### config.mk
export PLATFORM = asap7
export DESIGN_NAME = hazard_forward_unit
export DESIGN_NICKNAME = d
export VERILOG_FILES = /design/src/rtl/hazard_forward_unit.sv
export SDC_FILE = /design/constraint.sdc
export NUM_CORES = 1
export LEC_CHECK = 0
export ABC_AREA = 1
export BUFFER_PORTS_ARGS = -buffer_cell BUFx2_ASAP7_75t_R
export CORE_MARGIN = 0.75
export CORE_UTILIZATION = 31
export CORNER = BC
export DETAILED_ROUTE_END_ITERATION = 16
export PLACE_DENSITY = 0.66
export SLEW_MARGIN = 0
export SYNTH_ARGS = -nofsm -noshare
export SYNTH_HDL_FRONTEND = slang
export SYNTH_SLANG_ARGS = --single-unit
export TNS_END_PERCENT = 5
### constraint.sdc
# times in ps, capacitances in fF
create_clock -name clk -period 430 [get_ports clk]
set_input_delay 129 -clock clk [delete_from_list [all_inputs] [get_ports clk]]
set_output_delay 129 -clock clk [all_outputs]
set_load 2 [all_outputs]
### src/rtl/hazard_forward_unit.sv
// hazard_forward_unit
//   Operand forwarding and load-use stall control for an in-order pipeline.
//   For each read port the operand is taken from the youngest stage that
//   writes the same register (EXE > MEM > WB), then from a one-cycle shadow
//   of the previous WB write, and otherwise from the register file.
//   A load in EXE whose destination is needed by a used port raises stall;
//   LOAD_LAT > 1 keeps stall high for the remaining cycles in a small FSM.
//
// Parameters: XLEN (data width), NPORTS (read ports, 1..4),
//             LOAD_LAT (total load-use stall cycles, 1..4)
// Ports:
//   clk, reset                 clock, synchronous active-high reset
//   rs      [NPORTS*XLEN]      register-file read data, port p at [p*XLEN +: XLEN]
//   addr    [NPORTS*5]         source register index per port
//   used    [NPORTS]           port carries a real source operand
//   rd_*/data_*/Wreg_*         destination, result and write enable of EXE/MEM/WB
//   load_EXE                   EXE instruction is a load (data_EXE not valid yet)
//   rsF     [NPORTS*XLEN]      forwarded operand per port (combinational)
//   fwd_sel [NPORTS*3]         0 regfile, 1 EXE, 2 MEM, 3 WB, 4 shadow (combinational)
//   stall                      freeze fetch/decode, bubble into EXE (combinational)
// Optional build macro HAZARD_FWD_STATS_EN adds:
//   stats_clr                  clear both counters (wins over increment)
//   fwd_count, stall_count     32-bit wrapping counters of forwards / stall cycles
module hazard_forward_unit #(
    parameter int unsigned XLEN     = 32,
    parameter int unsigned NPORTS   = 2,
    parameter int unsigned LOAD_LAT = 1
) (
    input  logic                   clk,
    input  logic                   reset,
    input  logic [NPORTS*XLEN-1:0] rs,
    input  logic [NPORTS*5-1:0]    addr,
    input  logic [NPORTS-1:0]      used,
    input  logic [4:0]             rd_EXE,
    input  logic [4:0]             rd_MEM,
    input  logic [4:0]             rd_WB,
    input  logic [XLEN-1:0]        data_EXE,
    input  logic [XLEN-1:0]        data_MEM,
    input  logic [XLEN-1:0]        data_WB,
    input  logic                   Wreg_EXE,
    input  logic                   Wreg_MEM,
    input  logic                   Wreg_WB,
    input  logic                   load_EXE,
    output logic [NPORTS*XLEN-1:0] rsF,
    output logic [NPORTS*3-1:0]    fwd_sel,
`ifdef HAZARD_FWD_STATS_EN
    input  logic                   stats_clr,
    output logic [31:0]            fwd_count,
    output logic [31:0]            stall_count,
`endif
    output logic                   stall
);

    localparam int unsigned RW    = 5;
    localparam int unsigned SEL_W = 3;
    localparam int unsigned CNT_W = 3;

    localparam logic [SEL_W-1:0] SEL_RF  = 3'd0;
    localparam logic [SEL_W-1:0] SEL_EXE = 3'd1;
    localparam logic [SEL_W-1:0] SEL_MEM = 3'd2;
    localparam logic [SEL_W-1:0] SEL_WB  = 3'd3;
    localparam logic [SEL_W-1:0] SEL_SH  = 3'd4;

    typedef enum logic {S_IDLE, S_STALL} state_t;

    state_t              state, state_nxt;
    logic [CNT_W-1:0]    cnt, cnt_nxt;
    logic                hazard;
    logic [NPORTS-1:0]   port_hazard;
    logic                sh_valid;
    logic [RW-1:0]       sh_rd;
    logic [XLEN-1:0]     sh_data;

    // Shadow of last cycle's WB write: covers a regfile that reads before it writes.
    always_ff @(posedge clk) begin
        if (reset) begin
            sh_valid <= 1'b0;
        end else begin
            sh_valid <= Wreg_WB && (rd_WB != '0);
        end
    end

    always_ff @(posedge clk) begin
        sh_rd   <= rd_WB;
        sh_data <= data_WB;
    end

`ifdef HAZARD_FWD_STATS_EN
    logic [NPORTS-1:0] port_fwd;
`endif

    // Per-port source selection; ports are fully independent.
    for (genvar p = 0; p < NPORTS; p++) begin : g_port
        logic [RW-1:0]    a;
        logic             hit_exe, hit_mem, hit_wb, hit_sh;
        logic [XLEN-1:0]  data_c;
        logic [SEL_W-1:0] sel_c;

        assign a = addr[p*RW +: RW];

        // A load in EXE has no data yet, so it never forwards; lower stages may.
        assign hit_exe = Wreg_EXE && (rd_EXE == a) && (rd_EXE != '0) && !load_EXE;
        assign hit_mem = Wreg_MEM && (rd_MEM == a) && (rd_MEM != '0);
        assign hit_wb  = Wreg_WB  && (rd_WB  == a) && (rd_WB  != '0);
        assign hit_sh  = sh_valid && (sh_rd  == a);

        always_comb begin
            sel_c  = SEL_RF;
            data_c = rs[p*XLEN +: XLEN];
            if (a == '0) begin
                sel_c  = SEL_RF;
                data_c = '0;
            end else if (hit_exe) begin
                sel_c  = SEL_EXE;
                data_c = data_EXE;
            end else if (hit_mem) begin
                sel_c  = SEL_MEM;
                data_c = data_MEM;
            end else if (hit_wb) begin
                sel_c  = SEL_WB;
                data_c = data_WB;
            end else if (hit_sh) begin
                sel_c  = SEL_SH;
                data_c = sh_data;
            end
        end

        assign rsF[p*XLEN +: XLEN]    = data_c;
        assign fwd_sel[p*SEL_W +: SEL_W] = sel_c;
        assign port_hazard[p] = used[p] && load_EXE && Wreg_EXE &&
                                (rd_EXE != '0) && (rd_EXE == a);
`ifdef HAZARD_FWD_STATS_EN
        assign port_fwd[p] = used[p] && (sel_c != SEL_RF);
`endif
    end

    assign hazard = |port_hazard;

    // Stall FSM state register.
    always_ff @(posedge clk) begin
        if (reset) begin
            state <= S_IDLE;
            cnt   <= '0;
        end else begin
            state <= state_nxt;
            cnt   <= cnt_nxt;
        end
    end

    // First stall cycle comes straight from the hazard; STALL covers the rest.
    always_comb begin
        state_nxt = state;
        cnt_nxt   = cnt;
        stall     = 1'b0;
        case (state)
            S_IDLE: begin
                if (hazard) begin
                    stall = 1'b1;
                    if (LOAD_LAT > 1) begin
                        state_nxt = S_STALL;
                        cnt_nxt   = CNT_W'(LOAD_LAT - 1);
                    end
                end
            end
            S_STALL: begin
                stall   = 1'b1;
                cnt_nxt = cnt - CNT_W'(1);
                if (cnt == CNT_W'(1)) begin
                    state_nxt = S_IDLE;
                end
            end
            default: begin
                state_nxt = S_IDLE;
                cnt_nxt   = '0;
            end
        endcase
    end

`ifdef HAZARD_FWD_STATS_EN
    // Wrapping event counters; clear has priority over counting.
    always_ff @(posedge clk) begin
        if (reset || stats_clr) begin
            fwd_count   <= '0;
            stall_count <= '0;
        end else begin
            fwd_count   <= fwd_count + 32'($countones(port_fwd));
            stall_count <= stall_count + 32'(stall);
        end
    end
`endif

endmodule

==> results.cfg, run 1 <==
[power]
finalPower_uw = 539.3
ir_worst_vdd_mv = 1.734
power.leakage_uw = 0.08314
power_density_nw_per_um2 = 4611

[die]
die_x_um = 18.15
core-area_um2 = 273.9
dieHeight_um = 18.15
initial_utilization = 0.3139
die-area_um2 = 329.5
fp-row-count = 61
pin_count = 264

[final_layout]
area_growth_pct = 36.04
seq_area_um2 = 12.25
fillCellCount = 1371
diodes = 0
multi_input_area_um2 = 67.10
layout-drive-gt1-share = 0.4874
nets = 1181

[critical_path]
worstPathCellList = BUFx4f > XOR2x2 > NOR2x1 > NAND2x1 > NOR2x2 > AOI21x1 > BUFx6f > BUFx12f > AOI21x1 > AOI21x1 > BUFx2
end_kind = output pin
crit_top_cell = AOI21x1
critical_path_class = primary input to output pin
cp.buffers_inverters = 4
crit_path_start = addr[5]
cp.arrival_ps = 298
cpPeakStageDelay_ps = 25
critPathRequiredTime_ps = 301
worstReg2RegStart = state
start_kind = primary input
crit_path_top_delay_cell = XOR2x2
critPathMaxFanout = 8
critical_path.top_delay_family = buffers and inverters

[global_route]
grt-ovfl-total = 0
grt_pass1_vias = 7848
grt_first_pass_wirelength_um = 4215
grt_usage = 0.1031
grt_max_degree = 30

[sta]
finClkSkew_ps = 1.533
hold_violations = 0
grt_setup_unrepaired = true
finalCritPeriodShare = 0.9928
max_slew_margin = 0.8061
fin_setup_tns_ps = 0
setup_violations = 0
min_period_ps = 426.9
slew_violations = 0
tightest_slew_ps = 62.04
max_freq_mhz = 2343

[yosys]
synth_flop_cell = DFFHQNx1
synthDistinctLibCells = 29
ys_seq_area_frac = 0.1424
yosys-top-cells-area = OAI21x1 (27%), AOI21x1 (27%), DFFHQNx1 (14%)
synth.cell_area_um2 = 85.98
synth_common_cells = OAI21x1 (198), AOI21x1 (196), AND2x2 (68), DFFHQNx1 (42), NOR2x1 (33)
yosysWarnings = 1
avgSynthCellArea_um2 = 0.1228
async_flop_share = 0
yosysTopAreaCell = OAI21x1
syn-num-nets = 893
yosysMostFrequentCell = OAI21x1
yosys.area.top_type_share = 0.2686
netlist_instances = 700
synth.ff_latch_count = 42

[placement]
gp_congestion = 0.5496
dp_hpwl_um = 2296
portBuffers = 263

[clock_tree]
numClockSinks = 42
ctsHoldBuffers = 0
cts-htree-levels = 2
clockBufferDepth = 2
numCtsBuffers = 5
cts_tree = built
clock_latency_ps = 45
cts_root_buffer = BUFx4
clkSlewWorstSetupHoldPaths_ps = 21

[route]
drcViolationCount = 0
first_pass_iters = 6
wl_per_cell_um = 2.604
num_vias = 8195
antenna_left = 0
via_per_inst = 7.376
dr_wl_m4_um = 341
drt-initial-drc-count = 100
route.layer.m2.wl_um = 1078
drt-total-wl_um = 2893
wl_m3_um = 1363

[outcome]
status = complete, no violations

[worst_hold_path]
hp-class = flip-flop to flip-flop
hp-start = cnt[2]

[run]
max_cap_violations = 0
[logic make-up (layout without fill, tap and decap cells)]
kind of cell | Yosys count | in the layout | synth area share
AO/OA/AOI/OAI | 400 | 400 | 0.5425
buffers and inverters | 82 | 371 | 0.08411
XOR/XNOR | 36 | 36 | 0.06766
AND/OR/NAND/NOR | 140 | 140 | 0.1633
flip-flops | 42 | 42 | 0.1424
[metal layers]
| metal | share of wire | vias up | global-route usage |
|---|---|---|---|
| M1 | - | 3013 | - |
| M2 | 0.37 | 4393 | 0.2440 |
| M3 | 0.47 | 653 | 0.2046 |
| M4 | 0.12 | 136 | 0.03070 |
| M5 | 0.038 | 0 | 0.02247 |
| M6 | 0 | 0 | 0 |
| M7 | 0 | - | 0 |
[flip-flops by register name, summed over array words and instances (netlist names)]
register,count
sh_valid,1
state,1
sh_rd,5
cnt,3
sh_data,32
[path summary, 6_finish.rpt]
kind	to	slack [ps]	depth (start not counted)
min	cnt[2]	51	2
max	rsF[47]	3	11
min reg2reg	cnt[2]	51	2
max reg2reg	cnt[1]	314	3
[timing repair]
| action | in CTS | in global routing |
|---|---|---|
| pin swaps | 3 | 53 |
| hold endpoints to repair | 0 | 0 |
| setup buffers | 0 | 5 |
| gates cloned | 1 | 7 |
| gates resized for setup | 17 | 111 |
| setup endpoints to repair | 51 | 66 |
[cells in the final DEF (no fill, tap or decap)]
| cell | n |
|---|---|
| OA211x2 | 1 |
| BUFx10 | 1 |
| BUFx12f | 8 |
| BUFx24 | 1 |
| NOR2x2 | 6 |
| BUFx12 | 1 |
| XNOR2x2 | 3 |
| BUFx4 | 5 |
| INVx3 | 1 |
| AOI21x1 | 196 |
| BUFx6f | 48 |
| AND2x2 | 68 |
| INVx2 | 8 |
| OAI21x1 | 198 |
| AO21x1 | 1 |
| XOR2x1 | 3 |
| AOI211x1 | 1 |
| AND3x2 | 1 |
| OR5x2 | 2 |
| BUFx2 | 207 |
| BUFx4f | 16 |
| INVx1 | 11 |
| NAND3x1 | 5 |
| NAND3x2 | 5 |
| XOR2x2 | 30 |
| NOR3x1 | 5 |
| DFFHQNx1 | 42 |
| NAND2x1 | 11 |
| NAND2x2 | 3 |
| AND3x1 | 3 |
| BUFx3 | 64 |
| NOR2x1 | 30 |
| AND4x1 | 1 |
| OA21x2 | 3 |
[power by group]
part / total [uW] / switching, uW / internal (uW)
logic: 277 / 144 / 133
registers: 154 / 6.80 / 147
clock network: 108 / 55.6 / 52.2
[worst reg2reg max path: cells and delay by family, from the launching register on]
family          cells  stage delay (ps)
compound gates      1               19
buf+inv             1               17
flops               1               47
simple gates        1               27
[through the flow]
step / utilization / area, um2 / instances / worst slack (ps) / hold slack [ps]
2_1_floorplan: - / 85.98 / 700 / 28.58 / 48.53
3_3_place_gp: 0.4056 / 111.1 / 1091 / -4.518 / 50.08
3_5_place_dp: 0.4056 / 111.1 / 1091 / -4.546 / 50.38
4_1_cts: 0.4112 / 112.6 / 1100 / -0.2253 / 50.92
5_1_grt: 0.4270 / 117.0 / 1111 / -3.901 / 52.21
6_report: 0.4270 / 117.0 / 1111 / 3.111 / 50.76
[final cells by class]
type	count	share of cell area
multi-input cells	576	0.5737
repair buffers	343	0.2745
flip-flops and latches	42	0.1047
well taps	122	0.03042
inverters	20	0.008726
clock buffers	8	0.007978
Power figures use the tool's default switching activity.
==> inputs of run 2 (changes only) <==
CORE_MARGIN = 3   (was 0.75)
==> run 2 against run 1 <==
Effect of this change:
- clock-buffer cell count is the same
- combinational power grew 2%
- routed wire length grew 24%
- die area grew 56%
- sequential share of layout area is essentially flat
- first-iteration DRC count shrank 36%
- worst setup slack lost 2.2 ps
- via count is essentially flat
==> results.cfg, run 2 (synthesis gave the netlist of run 1 again) <==
[clock_tree]
numCtsBuffers = 5
clkSlewWorstSetupHoldPaths_ps = 21
clockBufferDepth = 2
cts-htree-levels = 2
cts_tree = built
numClockSinks = 42
cts_root_buffer = BUFx4
clock_latency_ps = 44
ctsHoldBuffers = 0

[sta]
setup_violations = 0
min_period_ps = 429.1
finalCritPeriodShare = 0.9980
fin_setup_tns_ps = 0
tightest_slew_ps = 77.45
max_slew_margin = 0.7580
max_freq_mhz = 2330
grt_setup_unrepaired = true
slew_violations = 0
hold_violations = 0
finClkSkew_ps = 0.3252

[final_layout]
seq_area_um2 = 12.25
area_growth_pct = 36.09
diodes = 0
largest_reg_flops = 32
final_cell_mix = OAI21x1 (198), AOI21x1 (196), BUFx2 (195)
reg_top3 = sh_data (32), sh_rd (5), cnt (3)
fin_util = 0.4357
nets = 1182
top_register = sh_data
layout-drive-gt1-share = 0.4808
multi_input_area_um2 = 67.11
final_common_cell = OAI21x1
fillCellCount = 1385

[die]
die-area_um2 = 513.2
die_x_um = 22.65
pin_count = 264
initial_utilization = 0.3201
dieHeight_um = 22.65
fp-row-count = 60
core-area_um2 = 268.6

[global_route]
grt_pass1_vias = 7564
grt_usage = 0.08091
grt_first_pass_wirelength_um = 4992
grt_max_degree = 33
grt-ovfl-total = 0

[critical_path]
cp.arrival_ps = 300
critical_path_class = primary input to output pin
start_kind = primary input
critPathMaxFanout = 7
critPathRequiredTime_ps = 301
end_kind = output pin

[placement]
portBuffers = 263
gp_congestion = 0.5523
dp_hpwl_um = 2924

[route]
first_pass_iters = 4
wl_per_cell_um = 3.239
via_per_inst = 7.384
drt-initial-drc-count = 64
drt-total-wl_um = 3595
drcViolationCount = 0
num_vias = 8196
antenna_left = 0

[outcome]
status = complete, no violations

[worst_hold_path]
hp-class = flip-flop to flip-flop

[power]
finalPower_uw = 572.7
ir_worst_vdd_mv = 2.351
power.leakage_uw = 0.08233
power_density_nw_per_um2 = 4894

[run]
max_cap_violations = 0
run 2: changes by cell type in the layout (fill, tap and decap cells not counted), sizes merged:
cell,change
BUF,+1
run 2: cell type report:
class | instances | area share
flip-flops and latches | 42 | 0.1047
well taps | 120 | 0.02991
clock buffers | 8 | 0.01109
inverters | 20 | 0.008474
repair buffers | 344 | 0.2723
multi-input cells | 576 | 0.5736
run 2: metal layers:
| layer | GRT usage | wire length [um] |
|---|---|---|
| M2 | 0.1654 | 1201 |
| M3 | 0.1353 | 1428 |
| M4 | 0.05700 | 625 |
| M5 | 0.04482 | 340 |
| M6 | 0 | 0 |
| M7 | 0 | 0 |
run 2: final timing paths:
check             from  slack (ps)  cells past startpoint       to
max          rd_MEM[3]         0.9                     11  rsF[20]
min             cnt[2]          51                      2   cnt[2]
max reg2reg      state         315                      3   cnt[1]
min reg2reg     cnt[2]          51                      2   cnt[2]
run 2: timing repair:
action                                  in CTS  in global routing
hold endpoints to repair                     0                  0
pin swaps                                   22                 59
gates resized for setup                     73                 76
endpoints found under the setup margin      53                 67
setup buffers                                3                 12
gates cloned                                 5                  6
run 2: worst max-delay path, cell delays in order:
cell     delay (ps)
BUFx6f           11
XOR2x2           24
NOR2x1            9
NAND2x1          12
NOR2x2           14
BUFx6f           17
NOR2x2           21
BUFx6f           21
AOI21x1           9
AOI21x1           9
BUFx3            15
run 2: stage by stage:
step | worst slack (ps) | cell area (um2) | cells | hold slack (ps)
floorplan | 28.58 | 85.98 | 700 | 48.53
global placement | -5.515 | 109.5 | 1080 | 50.00
detailed placement | -6.423 | 109.5 | 1080 | 50.37
CTS | 0.1161 | 113.1 | 1095 | 51.58
global route | -4.532 | 117.0 | 1110 | 53.66
finish | 0.8689 | 117.0 | 1110 | 50.99
run 2: where the power goes:
part           switching, uW  total [uW]  internal (uW)
Combinational            145         282            136
Clock                   57.0         137           80.0
Sequential              6.69         154            147
==> inputs of run 3 (changes only) <==
CORE_ASPECT_RATIO = 0.7   (was default)
==> run 3 against run 2 <==
Effect of this change:
- clock power fell by 36%
- clock-buffer cell count fell by 1
- clock skew barely moved
- worst hold slack got worse by 0.15 ps
- via count rose by 0.78%
- routed wire length rose by 1.5%
- cell count fell by 2.1%
- register-to-register slack barely moved
- critical path depth did not move
- core utilization fell by 0.59 points
- power fell by 8.5%
- critical path type unchanged
- critical endpoint is now rsF[3]
- largest power group unchanged
==> results.cfg, run 3 (synthesis gave the netlist of run 1 again) <==
[outcome]
status = complete, no violations

[clock_tree]
cts_tree = built
numClockSinks = 42
cts_root_buffer = BUFx4
clock_latency_ps = 45
clkSlewWorstSetupHoldPaths_ps = 19
numCtsBuffers = 5
clockBufferDepth = 2
cts-htree-levels = 2

[placement]
dp_hpwl_um = 2974
dp_slack_ps = -6.375
portBuffers = 263
gp_congestion = 0.5840
placed_cells = 1064

[critical_path]
end_kind = output pin
cp.buffers_inverters = 4
critical_path.top_delay_family = buffers and inverters
cpPeakStageDelay_ps = 23
worstPathCellList = BUFx12f > XOR2x2 > NOR2x1 > NAND2x1 > NOR2x2 > AOI21x1 > BUFx6f > BUFx12f > AOI21x1 > AOI21x1 > BUFx3
start_kind = primary input
crit_top_cell = AOI21x1
reg2reg_slack_ps = 316
timing.rr.end = cnt[1]
cp.arrival_ps = 300
critPathRequiredTime_ps = 301
crit_path_start = addr[0]
critPathMaxFanout = 7
worstReg2RegStart = state
critical_path_class = primary input to output pin
crit_path_top_delay_cell = XOR2x2
reg2reg_depth = 3

[route]
drt-total-wl_um = 3648
wl_per_cell_um = 3.356
drt-initial-drc-count = 75
via_per_inst = 7.599
num_vias = 8260
first_pass_iters = 4
antenna_left = 0
drcViolationCount = 0

[global_route]
grt_use_m2 = 0.1812
grt_max_degree = 20
busiest_layer = M2
grt-ovfl-total = 0
grt_use_m4 = 0.05763
grt_first_pass_wirelength_um = 5054
grt_pass1_vias = 7453
use_m3 = 0.1284
grt_usage = 0.08243

[sta]
hold_violations = 0
hold_slack_ps = 50.84
finalCritPeriodShare = 0.9975
max_slew_margin = 0.8311
finClkSkew_ps = 0.3403
tightest_slew_ps = 54.04
setup_ws_ps = 1.080
grt_setup_unrepaired = true
min_period_ps = 428.9
max_freq_mhz = 2331
slew_violations = 0
setup_violations = 0

[power]
finalPower_uw = 523.8
swShare = 0.3950
p_int_uw = 316.8
power_density_nw_per_um2 = 4543
p_comb_frac = 0.537
ir_worst_vdd_mv = 1.444
power.leakage_uw = 0.08018
p_sw_uw = 206.9
seq_power_share = 0.295
p_clk_frac = 0.168

[final_layout]
final_cell_mix = BUFx2 (202), OAI21x1 (198), AOI21x1 (196)
fin_util = 0.4298
final_common_cell = BUFx2
diodes = 0
layout-drive-gt1-share = 0.4833
area_growth_pct = 34.10
largest_reg_flops = 32
fin_cells = 1087
reg_top3 = sh_data (32), sh_rd (5), cnt (3)
top_register = sh_data
nets = 1180

[worst_hold_path]
hp-class = flip-flop to flip-flop
hp-start = cnt[2]
min_to = cnt[2]
min_path_cells = 2

[die]
pin_count = 264
fp-row-count = 50
core-area_um2 = 268.3
die-area_um2 = 516.4
dieHeight_um = 19.93
die_x_um = 25.91
initial_utilization = 0.3205

[run]
max_cap_violations = 0
-- run 3: cell type report --
| type | count | area [um2] |
|---|---|---|
| inverters | 20 | 1.035 |
| clock buffers | 7 | 0.6561 |
| flip-flops and latches | 42 | 12.25 |
| multi-input cells | 576 | 67.01 |
| fillers | 1382 | 153.0 |
| well taps | 100 | 2.916 |
| repair buffers | 342 | 31.43 |
-- run 3: per-stage QoR --
stage | TNS (ps) | area (um2)
after global placement | -186.4 | 109.2
final | 0 | 115.3
after global routing | -108.6 | 115.3
after detailed placement | -240.4 | 109.2
after CTS | 0 | 112.4
after floorplan | 0 | 85.98
-- run 3: how the worst max path moves through the flow --
stage | endpoint | slack (ps) | cells after the start
3_3_place_gp | rsF[46] | -6 | 10
2_1_floorplan | rsF[15] | 29 | 9
6_report | rsF[3] | 1 | 11
5_1_grt | rsF[3] | -6 | 11
4_1_cts | rsF[9] | 0.1 | 12
3_5_place_dp | rsF[18] | -6 | 10
-- run 3: layer usage --
metal  share of wire  routed length, um  up-vias
M1                 -                  -     3013
M2              0.36               1310     4361
M3              0.37               1362      726
M4              0.18                658      158
M5             0.087                317        2
M6                 0                  0        0
M7                 0                  0        -
-- run 3: power by group through the flow --
stage | Clock, uW | Combinational [uW] | Sequential (uW)
after floorplan | 0 | 156 | 159
after global placement | 0 | 264 | 159
after detailed placement | 0 | 265 | 159
after CTS | 90.2 | 274 | 154
after global routing | 94.7 | 294 | 155
final | 88.0 | 281 | 154
-- run 3: worst min-delay path: cells and delay by family (launching register included) --
kind	cells	cell delay, ps
buffers and inverters	1	10
AOI/OAI and AO/OA	1	17
DFF	1	37
-- run 3: what timing repair did --
action	4_1_cts	5_1_grt
hold buffers	0	0
pin swaps	23	74
resized for setup	70	67
setup buffers	5	3
setup endpoints to repair	66	66
cloned	6	3
